===== src/rtl/eth_fcs_tx.sv =====
// Ethernet TX FCS generator: accumulates a reflected CRC-32 over header and payload
// bytes, then presents the four FCS bytes to the TX mux straight after the last byte.
module eth_fcs_tx #(
    parameter logic [31:0] POLY   = 32'hEDB88320,
    parameter logic [31:0] INIT   = 32'hFFFFFFFF,
    parameter logic [31:0] XOROUT = 32'hFFFFFFFF
) (
    input  logic       aclk,
    input  logic       aresetn,
    input  logic       crc_start,
    input  logic       crc_en,
    input  logic [7:0] crc_data,
    input  logic       crc_last,
    output logic [7:0] fcs_tx_data,
    output logic       fcs_tx_done,
    output logic       fcs_busy
);

    typedef enum logic [1:0] {
        IDLE  = 2'd0,
        ACCUM = 2'd1,
        EMIT  = 2'd2
    } state_t;

    state_t      r_state;
    state_t      w_stateNext;
    logic [31:0] r_crc;
    logic [31:0] w_crcNext;
    logic [31:0] r_fcs;
    logic [31:0] w_fcsNext;
    logic [1:0]  r_idx;
    logic [1:0]  w_idxNext;
    logic [31:0] w_crcUpd;

    // Eight LSB-first bit steps of the reflected CRC, unrolled into one cycle.
    function automatic logic [31:0] crcByte(input logic [31:0] c, input logic [7:0] d);
        logic [31:0] v;
        v = c;
        for (int i = 0; i < 8; i++) begin
            v = (v >> 1) ^ (POLY & {32{v[0] ^ d[i]}});
        end
        return v;
    endfunction

    assign w_crcUpd = crcByte(r_crc, crc_data);

    always_ff @(posedge aclk or negedge aresetn) begin
        if (!aresetn) begin
            r_state <= IDLE;
            r_crc   <= INIT;
            r_fcs   <= 32'd0;
            r_idx   <= 2'd0;
        end else begin
            r_state <= w_stateNext;
            r_crc   <= w_crcNext;
            r_fcs   <= w_fcsNext;
            r_idx   <= w_idxNext;
        end
    end

    // A restart pulse in ACCUM wins over data and crc_last; the last byte is folded in
    // the same cycle so the FCS follows the payload with no gap.
    always_comb begin
        w_stateNext = r_state;
        w_crcNext   = r_crc;
        w_fcsNext   = r_fcs;
        w_idxNext   = r_idx;
        case (r_state)
            IDLE: begin
                if (crc_start) begin
                    w_crcNext   = INIT;
                    w_stateNext = ACCUM;
                end
            end
            ACCUM: begin
                if (crc_start) begin
                    w_crcNext = INIT;
                end else if (crc_last) begin
                    w_fcsNext   = (crc_en ? w_crcUpd : r_crc) ^ XOROUT;
                    w_idxNext   = 2'd0;
                    w_stateNext = EMIT;
                end else if (crc_en) begin
                    w_crcNext = w_crcUpd;
                end
            end
            EMIT: begin
                if (r_idx == 2'd3) begin
                    w_idxNext   = 2'd0;
                    w_stateNext = IDLE;
                end else begin
                    w_idxNext = r_idx + 2'd1;
                end
            end
            default: begin
                w_stateNext = IDLE;
            end
        endcase
    end

    always_comb begin
        fcs_tx_data = 8'd0;
        fcs_tx_done = 1'b0;
        if (r_state == EMIT) begin
            case (r_idx)
                2'd0:    fcs_tx_data = r_fcs[7:0];
                2'd1:    fcs_tx_data = r_fcs[15:8];
                2'd2:    fcs_tx_data = r_fcs[23:16];
                default: fcs_tx_data = r_fcs[31:24];
            endcase
            fcs_tx_done = (r_idx == 2'd3);
        end
    end

    assign fcs_busy = (r_state == ACCUM) || (r_state == EMIT);

endmodule


===== config.mk =====
export PLATFORM = asap7
export DESIGN_NAME = eth_fcs_tx
export DESIGN_NICKNAME = d
export VERILOG_FILES = /design/src/rtl/eth_fcs_tx.sv
export SDC_FILE = /design/constraint.sdc
export NUM_CORES = 1
export LEC_CHECK = 0
export BUFFER_PORTS_ARGS = -buffer_cell BUFx2_ASAP7_75t_R
export CAP_MARGIN = 40
export CORE_ASPECT_RATIO = 1.25
export CORE_UTILIZATION = 50
export CORNER = BC
export CTS_CLUSTER_DIAMETER = 5
export CTS_CLUSTER_SIZE = 10
export DETAILED_ROUTE_END_ITERATION = 12
export PLACE_DENSITY = 0.77
export SLEW_MARGIN = 40
export SYNTH_ARGS = -nofsm -noshare
export SYNTH_HDL_FRONTEND = slang
export SYNTH_SLANG_ARGS = --single-unit

===== constraint.sdc =====
# times in ps, capacitances in fF
create_clock -name aclk -period 220 [get_ports aclk]
set_input_delay 66 -clock aclk [delete_from_list [all_inputs] [get_ports aclk]]
set_output_delay 66 -clock aclk [all_outputs]
set_load 1 [all_outputs]

==> metrics.md, run 1 <==
| Metric | Value |
|---|---|
| R2R depth | `6` |
| Setup TNS | `-274.3 ps` |
| Max-slew headroom at the worst pin | `0.7428` |
| Total chip power | `2.718 mW` |
| Clk_skew | `3.116 ps` |
| CTS clock-pin slew for the worst setup and hold paths | `18 ps` |
| Status | `complete, but fails checks` |
| Layout Nets | `approximately 550` |
| CP endpoint kind | `primary output` |
| Filler-free cell count of the finished design | `632` |
| Maximum clock path buffer count | `2` |
| Fmax achieved | `around 4000 MHz` |
| Crit path to | `fcs_tx_data[6]` |
| Root buffer cell | `BUFx4` |
| Placed cell count | `614` |
| Via count | `4309` |
| Cells after Synth | `420` |
| Synth cell types | `26` |
| Worst-margin pin slew | `82.31 ps` |
| Reg2reg end | `r_crc[25]` |
| Seq/Total Area, Yosys | `0.4087` |
| Drt wl/cell | `between 2 and 2.5 um` |
| Endpoints failing hold | `0` |
| Fin worst setup slack | `-34.42 ps` |
| Tmin final | `254.4 ps` |
| RSZ-0062 raised after global routing | `true` |
| H-tree depth | `3` |
| Critical path, cell by cell | `BUFx3, NAND2x1, OA211x2, OA21x2, BUFx2` |
| Die Wd | `12.05 um` |
| Gpl congestion | `0.5493` |
| Pins over their slew limit | `0` |
| Iteration-0 DRC Markers | `89` |
| Starting density of the core | `0.5083` |
| Crit path largest cell delay | `47 ps` |
| Final period util | `1.156` |
| Startpoint types | `register` |
| Worst Path Required | `154 ps` |
| Final setup viols | `9` |
| Worst-Skew Late Latency | `48 ps` |
| First-pass GRT wire length | `between 2000 and 2500 um` |
| WP data arrival | `188 ps` |
| Worst vdd ir | `9.757 mV` |
| Total GRT Usage | `0.09153` |
| I/O pin count | `23` |
| Power Dens Cells | `36470 nW/um^2` |
| Post-route DRC | `0` |
| Failing checks | `setup timing` |
| Post-route antenna net violation count | `0` |
| Die area | `about 180 um^2` |
| Die height | `14.56 um` |
| Cell Rows | `46` |
| First-pass detailed-route iteration total | `4` |
| P&R area growth vs syn | `18.15%` |
| Core ar. | `124.1 um^2` |
| CTS Buf Count | `9` |
| Gr ovfl total | `0` |
| Dpl hpwl | `932.8 um` |
| Vias/cell | `~6.8` |
| Port bufs | `22` |
| Synthesized cell area | `63.07 um^2` |
| Reg2reg start | `r_crc[2]` |
| Vias in the first global route | `3962` |
| Syn_area_per_cell | `0.1502 um^2` |
| DRT Wirelength | `1286 um` |
| Synth Register Bits | `68` |
| Pin count of the biggest net entering global routing | `43` |
| CP Max Fanout | `15` |
| Leak Pwr | `44.47 nW` |
| CTS tree | `done` |
| Worst min path class | `in -> async` |
| Critical path's slowest cell | `DFFASRHQNx1` |
| Max-cap violations | `0` |
| Layout cell share with drive strength beyond 1 | `0.4222` |
| Sink Count | `between 60 and 70` |
| CP Launch Point | `r_idx[1]` |
| Crit path kind | `reg -> out` |
| Synth warn | `1` |
| Reg2reg setup slack | `5 ps` |
| N_diodes | `0` |
## area by class of cell
| cell class | instances | area [um^2] |
|---|---|---|
| clock buffers | 12 | 1.560 |
| clock inverters | 4 | 0.3499 |
| fillers | 632 | 49.56 |
| inverters | 39 | 1.720 |
| multi-input cells | 286 | 33.77 |
| flip-flops and latches | 68 | 25.78 |
| well taps | 92 | 2.683 |
| tie cells | 68 | 2.974 |
| repair buffers | 63 | 5.686 |
## per-layer routing
metal	routed length [um]	GRT usage
M7	0	0
M6	0	0
M5	23	0.02112
M4	147	0.02406
M3	664	0.1915
M2	451	0.2072
## critical path, delay by kind of cell, from the launching register on
kind / cells / cell delay, ps
AOI/OAI and AO/OA: 2 / 43
buffers and inverters: 2 / 40
DFF: 1 / 47
and+or+nand+nor: 1 / 8
## how the worst min path moves through the flow
| stage | startpoint | slack (ps) | cells after the start | to |
|---|---|---|---|---|
| after floorplan | r_fcs[30] | 38 | 1 | r_fcs[30] |
| after global placement | r_fcs[30] | 40 | 1 | r_fcs[30] |
| after CTS | aresetn | 31 | 2 | r_fcs[10] |
| after global routing | aresetn | 27 | 2 | r_fcs[10] |
| after detailed placement | r_fcs[30] | 41 | 1 | r_fcs[30] |
| final | aresetn | 27 | 2 | r_fcs[10] |
## synthesized netlist by cell type
library cell | count | area [um^2]
OR3x1 | 9 | 0.7873
XNOR2x1 | 6 | 1.050
AOI21x1 | 2 | 0.2333
AO21x1 | 42 | 3.674
XOR2x2 | 15 | 2.406
NOR2x1 | 10 | 0.8748
OR5x1 | 1 | 0.1166
DFFASRHQNx1 | 68 | 25.78
OAI21x1 | 1 | 0.1166
OR2x2 | 6 | 0.5249
OA21x2 | 26 | 2.654
OR4x1 | 2 | 0.2041
OA211x2 | 22 | 2.566
NAND2x1 | 23 | 2.012
AO32x1 | 5 | 0.5832
AND3x1 | 7 | 0.6124
AND3x2 | 1 | 0.1021
XOR2x1 | 2 | 0.3499
AO22x1 | 1 | 0.1312
BUFx2 | 26 | 1.895
XNOR2x2 | 53 | 8.500
AND2x2 | 23 | 2.012
AO21x2 | 2 | 0.2041
TIEHIx1 | 1 | 0.04374
AOI22x1 | 27 | 3.937
INVx1 | 39 | 1.706
## per-stage QoR
stage	utilization	setup slack, ps	instance area [um^2]	hold WS, ps
floorplan	-	-9.183	66.00	38.04
global placement	0.5825	-14.72	72.27	40.28
detailed placement	0.5825	-17.48	72.27	40.56
CTS	0.5993	-35.18	74.36	31.04
global route	0.6006	-41.16	74.52	27.46
finish	0.6006	-34.42	74.52	27.23
## report_power, final
group | leakage [nW] | switching [mW] | internal (mW)
clock network | 1.55 | 0.183 | 0.190
logic | 34.6 | 0.665 | 0.892
registers | 8.28 | 0.118 | 0.670
total | 44.5 | 0.966 | 1.75
## registers in the layout, indices dropped and copies added, names as in the netlist
name     count
r_state      2
r_fcs       32
r_crc       32
r_idx        2
## placed cells by master (no fill, tap or decap), drive strengths merged
cell,synthesis,final
BUF,26,75
DFFASRHQN,68,68
TIEHI,1,68
XNOR2,59,59
AO21,44,44
INV,39,43
AOI22,27,27
OA21,26,26
NAND2,23,23
AND2,23,23
OA211,22,22
XOR2,17,17
NOR2,10,10
OR3,9,9
AND3,8,8
OR2,6,6
AO32,5,5
AOI21,2,2
OR4,2,2
OAI21,1,1
OR5,1,1
AO22,1,1
## cell families after synthesis
group,Yosys count,synth area share
buf+inv,65,0.05710
xor+xnor,76,0.1951
other cells,1,0.0006935
compound gates,128,0.2235
flops,68,0.4087
simple gates,82,0.1149
## what timing repair did
item / in CTS / in global routing
resized for setup: 3 / 2
pin swaps: 1 / 1
hold buffers: 0 / 0
endpoints found under the hold margin: 0 / 0
endpoints found under the setup margin: 9 / 10
setup buffers: 1 / 1
(Power assumes the default switching activity.)
==> run 2, diff against run 1 <==
CAP_MARGIN = 15   (was 40)
CELL_PAD_IN_SITES_DETAIL_PLACEMENT = 0   (was default)
CELL_PAD_IN_SITES_GLOBAL_PLACEMENT = 2   (was default)
CORE_UTILIZATION = 39   (was 50)
PLACE_DENSITY = 0.83   (was 0.77)
TNS_END_PERCENT = 20   (was default)
==> run 2 against run 1 <==
Effect of this change: register-to-register slack gained 3 ps; the flow still finishes with violations (setup timing); sequential power is essentially flat; largest power group unchanged; die area grew 24%; flip-flop and latch count is the same; critical endpoint is now fcs_tx_data[1]; clock skew grew 0.36 ps; largest cell class unchanged; critical path depth is the same.
==> metrics.md, run 2 (synthesis results as in run 1) <==
| Metric | Value |
|---|---|
| Iteration-0 DRC Markers | `64 (-28%)` |
| Crit path kind | `reg -> out` |
| Area after DPL | `73.38 um^2 (+1.5%)` |
| Filler-free cell count of the finished design | `650 (+2.8%)` |
| Gr ovfl total | `0 (unchanged)` |
| Starting density of the core | `0.3962 (-0.1122)` |
| I/O pin count | `23 (unchanged)` |
| Startpoint types | `register` |
| Die area | `216.9 um^2 (+24%)` |
| Die height | `16.22 um (+11%)` |
| CTS Buf Count | `9 (unchanged)` |
| Worst min path class | `in -> async` |
| Die Wd | `13.37 um (+11%)` |
| Critical path, cell by cell | `BUFx5, NAND2x1, OA211x2, OA21x2, BUFx2` |
| Fin util | `0.4735 (-0.1271)` |
| DRT Wirelength | `1351 um (+5.1%)` |
| Via count | `4278 (-0.72%)` |
| R2R depth | `7 (+1)` |
| Sink Count | `68 (unchanged)` |
| WP data arrival | `186 ps (-3 ps)` |
| Root buffer cell | `BUFx4` |
| Setup TNS | `-248.9 ps (+25.41 ps)` |
| Pin count of the biggest net entering global routing | `43 (unchanged)` |
| Power Dens Cells | `36520 nW/um^2 (+0.13%)` |
| Pins over their slew limit | `0 (unchanged)` |
| First-pass GRT wire length | `2103 um (+3.0%)` |
| Final setup viols | `9 (unchanged)` |
| N_diodes | `0 (unchanged)` |
| Sw power | `974.2 uW (+0.87%)` |
| Setup bufs post-CTS | `0 (-1)` |
| Clock power share | `0.137 (about the same)` |
| Endpoints failing hold | `0 (unchanged)` |
| Max-cap violations | `0 (unchanged)` |
| Worst Path Required | `154 ps (about the same)` |
| Hold Slack | `11.82 ps (-15.40 ps)` |
| Post-route DRC | `0 (unchanged)` |
| Layout cell share with drive strength beyond 1 | `0.4286 (+0.006349)` |
| Post-Place Setup Slack | `-19.75 ps (-2.270 ps)` |
| Cell Rows | `52 (+13%)` |
| Sequential power share | `0.287 (-0.003)` |
| Total chip power | `2.753 mW (+1.3%)` |
| Post-route antenna net violation count | `0 (unchanged)` |
| Worst-Skew Late Latency | `48 ps (about the same)` |
| Combinational share of power | `0.576 (+0.003)` |
| Port bufs | `22 (unchanged)` |
| Commonest cells after routing, fill and taps aside | `DFFASRHQNx1 (68), TIEHIx1 (68), XNOR2x2 (53)` |
| Worst-margin pin slew | `70.49 ps (-11.81 ps)` |
| Sw Share | `0.3538 (-0.001555)` |
| H-tree depth | `3 (unchanged)` |
| Largest registers | `r_crc: 32 flops, r_fcs: 32 flops` |
| Final period util | `1.145 (-0.01144)` |
| Critical path's slowest cell | `DFFASRHQNx1` |
| Final instance area | `75.39 um^2 (+1.2%)` |
| P&R area growth vs syn | `19.53%` |
| CP Max Fanout | `16 (+1)` |
| Worst vdd ir | `7.034 mV (-28%)` |
| Dpl hpwl | `999.7 um (+7.2%)` |
| Fmax achieved | `3970 MHz (+1.0%)` |
| CTS hold repair buffers | `0 (unchanged)` |
| Fin worst setup slack | `-31.90 ps (+2.517 ps)` |
| CTS clock-pin slew for the worst setup and hold paths | `21 ps (+3 ps)` |
| Status | `complete, but fails checks` |
| First-pass detailed-route iteration total | `3 (-1)` |
| Placed cell count | `634 (+3.3%)` |
| Total GRT Usage | `0.07855 (-0.01298)` |
| Failing checks | `setup timing` |
| Vias in the first global route | `3873 (-2.2%)` |
| Maximum clock path buffer count | `2 (unchanged)` |
| Vias/cell | `6.582 (-3.5%)` |
| Max-slew headroom at the worst pin | `0.7797 (+0.03692)` |
| RSZ-0062 raised after global routing | `true` |
| Core ar. | `159.2 um^2 (+28%)` |
| CTS tree | `done` |
| Leak Pwr | `44.92 nW (+1.0%)` |
| Fillers | `826 (+31%)` |
| Pint | `1.779 mW (+1.6%)` |
| Drt wl/cell | `2.078 um (+2.1%)` |
| Layout Nets | `554 (+1.1%)` |
| Clk_skew | `3.475 ps (+0.3586 ps)` |
| CP endpoint kind | `primary output` |
| Gpl congestion | `0.5356 (-2.5%)` |
| Crit path largest cell delay | `47 ps (about the same)` |
| Tmin final | `251.9 ps (-2.517 ps)` |
-- run 2: power groups by stage --
stage               Combinational, mW  Clock (mW)  Sequential (mW)
floorplan                        1.31           0            0.787
detailed placement               1.58           0            0.802
global placement                 1.58           0            0.800
finish                           1.59       0.378            0.789
global route                     1.65       0.396            0.799
CTS                              1.59       0.383            0.791
-- run 2: critical path, delay by kind of cell, from the launching register on --
family / cells / cell delay [ps]
compound gates: 2 / 42
buf+inv: 2 / 41
flops: 1 / 47
simple gates: 1 / 7
-- run 2: path summary, 6_finish.rpt --
kind	from	to	slack, ps
min	aresetn	r_fcs[13]	12
max	r_idx[1]	fcs_tx_data[1]	-32
max in group asynchronous	aresetn	r_crc[31]	140
min in group aclk	r_fcs[30]	r_fcs[30]	40
min reg2reg	r_fcs[30]	r_fcs[30]	40
max reg2reg	r_crc[0]	r_fcs[4]	8
-- run 2: timing repair --
action	4_1_cts	5_1_grt
pin swaps	1	0
gates resized for setup	2	2
setup endpoints to repair	9	10
-- run 2: metal layers --
| layer | wire [um] | up-vias | track usage |
|---|---|---|---|
| M1 | - | 1569 | - |
| M2 | 534 | 2462 | 0.1859 |
| M3 | 692 | 217 | 0.1603 |
| M4 | 95 | 30 | 0.01362 |
| M5 | 29 | 0 | 0.02282 |
| M6 | 0 | 0 | 0 |
| M7 | 0 | - | 0 |
-- run 2: cell type report --
class                      instances  area (um^2)  area share
tie                               68        2.974     0.03945
inverter                          39        1.720     0.02282
clock inverter                     4       0.3499    0.004641
sequential                        68        25.78      0.3419
timing repair buffer              69        6.269     0.08316
multi-input combinational        286        33.71      0.4471
clock buffer                      12        1.560     0.02069
tap                              104        3.033     0.04022
==> run 3, diff against run 2 <==
PLACE_DENSITY = default   (was 0.83)
PLACE_DENSITY_LB_ADDON = 0.2   (was default)
==> run 3 against run 2 <==
Effect of this change: the flow still finishes with violations (setup timing); fmax shrank 1.2%; first-iteration DRC count grew 13%; clock power grew 2%; clock skew shrank 0.64 ps; utilization grew 0.14 points; via count shrank 1.2%; highest routed layer unchanged.
==> metrics.md, run 3 (synthesis results as in run 1) <==
| Metric | Value |
|---|---|
| CTS tree | `done` |
| Layout Nets | `553 (-0.18%)` |
| Clk_skew | `2.835 ps (-0.6395 ps)` |
| I/O pin count | `23 (unchanged)` |
| H-tree depth | `3 (unchanged)` |
| Port bufs | `22 (unchanged)` |
| Power Dens Cells | `36860 nW/um^2 (+0.92%)` |
| Final setup viols | `9 (unchanged)` |
| Endpoints failing hold | `0 (unchanged)` |
| Max-slew headroom at the worst pin | `0.7316 (-0.04810)` |
| First-pass detailed-route iteration total | `3 (unchanged)` |
| Vias/cell | `6.520 (-0.93%)` |
| Crit path kind | `reg -> out` |
| DRT Wirelength | `1405 um (+4.0%)` |
| Core ar. | `159.2 um^2 (unchanged)` |
| Sink Count | `68 (unchanged)` |
| Hold Slack | `11.84 ps (+0.01300 ps)` |
| Fillers | `863 (+4.5%)` |
| Final period util | `1.159 (+0.01414)` |
| Fmax achieved | `3921 MHz (-1.2%)` |
| Post-route antenna net violation count | `0 (unchanged)` |
| Leak Pwr | `45.62 nW (+1.6%)` |
| Die height | `16.22 um (unchanged)` |
| Failing checks | `setup timing` |
| Total GRT Usage | `0.07981 (+0.001265)` |
| Maximum clock path buffer count | `2 (unchanged)` |
| Fin util | `0.4749 (+0.001373)` |
| Die Wd | `13.37 um (unchanged)` |
| Via count | `4225 (-1.2%)` |
| Final instance area | `75.61 um^2 (+0.29%)` |
| Post-route DRC | `0 (unchanged)` |
| Layout cell share with drive strength beyond 1 | `0.4301 (+0.001576)` |
| Worst-Skew Late Latency | `47 ps (about the same)` |
| CP Launch Point | `r_idx[1]` |
| Worst min path class | `in -> async` |
| Iteration-0 DRC Markers | `72 (+13%)` |
| Worst vdd ir | `6.604 mV (-6.1%)` |
| Tmin final | `255.0 ps (+3.111 ps)` |
| FF/Latch Area | `25.78 um^2 (unchanged)` |
| Dpl hpwl | `984.4 um (-1.5%)` |
| Worst-margin pin slew | `85.88 ps (+15.39 ps)` |
| Fin worst setup slack | `-35.01 ps (-3.111 ps)` |
| Reg2reg start | `r_crc[0]` |
| Area occupied by multi-input gates | `33.83 um^2 (+0.35%)` |
| Status | `complete, but fails checks` |
| Largest registers | `r_crc: 32 flops, r_fcs: 32 flops` |
| CP Max Fanout | `17 (+1)` |
| CP endpoint kind | `primary output` |
| Vias in the first global route | `3747 (-3.3%)` |
| Area after DPL | `72.83 um^2 (-0.75%)` |
| Drt wl/cell | `2.168 um (+4.3%)` |
| Pin count of the biggest net entering global routing | `43 (unchanged)` |
| Worst Path Required | `154 ps (about the same)` |
| Max-cap violations | `0 (unchanged)` |
| CTS clock-pin slew for the worst setup and hold paths | `17 ps (-4 ps)` |
| Die area | `216.9 um^2 (unchanged)` |
| CTS Buf Count | `9 (unchanged)` |
| Gpl congestion | `0.5341 (-0.28%)` |
| First-pass GRT wire length | `2104 um (about the same)` |
| RSZ-0062 raised after global routing | `true` |
| Starting density of the core | `0.3962 (unchanged)` |
| WP data arrival | `189 ps (+3 ps)` |
| N_diodes | `0 (unchanged)` |
| Gr ovfl total | `0 (unchanged)` |
| Pins over their slew limit | `0 (unchanged)` |
| Cell Rows | `52 (unchanged)` |
| Commonest cells after routing, fill and taps aside | `DFFASRHQNx1 (68), TIEHIx1 (68), XNOR2x2 (53)` |
| Root buffer cell | `BUFx4` |
| P&R area growth vs syn | `19.88%` |
| Startpoint types | `register` |
[run 3: layout make-up]
type | count | share of cell area
clock buffers | 13 | 0.02372
clock inverters | 2 | 0.002121
inverters | 39 | 0.02275
well taps | 104 | 0.04011
tie cells | 68 | 0.03934
multi-input cells | 286 | 0.4474
repair buffers | 68 | 0.08369
flip-flops and latches | 68 | 0.3409
[run 3: per-stage QoR]
stage | setup slack (ps) | TNS (ps) | instances | total power, mW
after CTS | -35.36 | -280.6 | 644 | 2.764
after floorplan | -9.537 | -85.46 | 487 | 2.098
after global routing | -42.03 | -350.2 | 648 | 2.883
final | -35.01 | -286.2 | 648 | 2.787
after detailed placement | -19.35 | -418.2 | 629 | 2.365
after global placement | -18.54 | -403.1 | 629 | 2.359
[run 3: final timing paths]
kind,to,slack (ps),depth (start not counted)
max,fcs_tx_data[4],-35,6
min,r_state[1],12,1
max reg2reg,r_fcs[26],3,6
min reg2reg,r_fcs[30],40,1
max in group asynchronous,r_crc[6],128,2
min in group aclk,r_fcs[30],40,1
[run 3: where the power goes]
part | internal, mW | switching, mW
clock | 0.214 | 0.171
combinational | 0.931 | 0.680
sequential | 0.670 | 0.120
[run 3: layer usage]
layer / global-route usage / vias up / routed length, um
M1: - / 1567 / -
M2: 0.1957 / 2467 / 601
M3: 0.1580 / 169 / 705
M4: 0.01730 / 22 / 75
M5: 0.01902 / 0 / 23
M6: 0 / 0 / 0
M7: 0 / - / 0
[run 3: repair_timing]
action	in CTS	in global routing
cloned	0	3
hold buffers	0	0
resized for setup	6	7
setup buffers	0	1
endpoints found under the setup margin	9	15
pin swaps	2	3
[run 3: worst max-delay path, stage by stage (launching register included)]
cell,delay [ps]
DFFASRHQNx1,44
BUFx6f,17
BUFx6f,18
NAND2x1,7
OA211x2,25
OA21x2,17
BUFx2,14
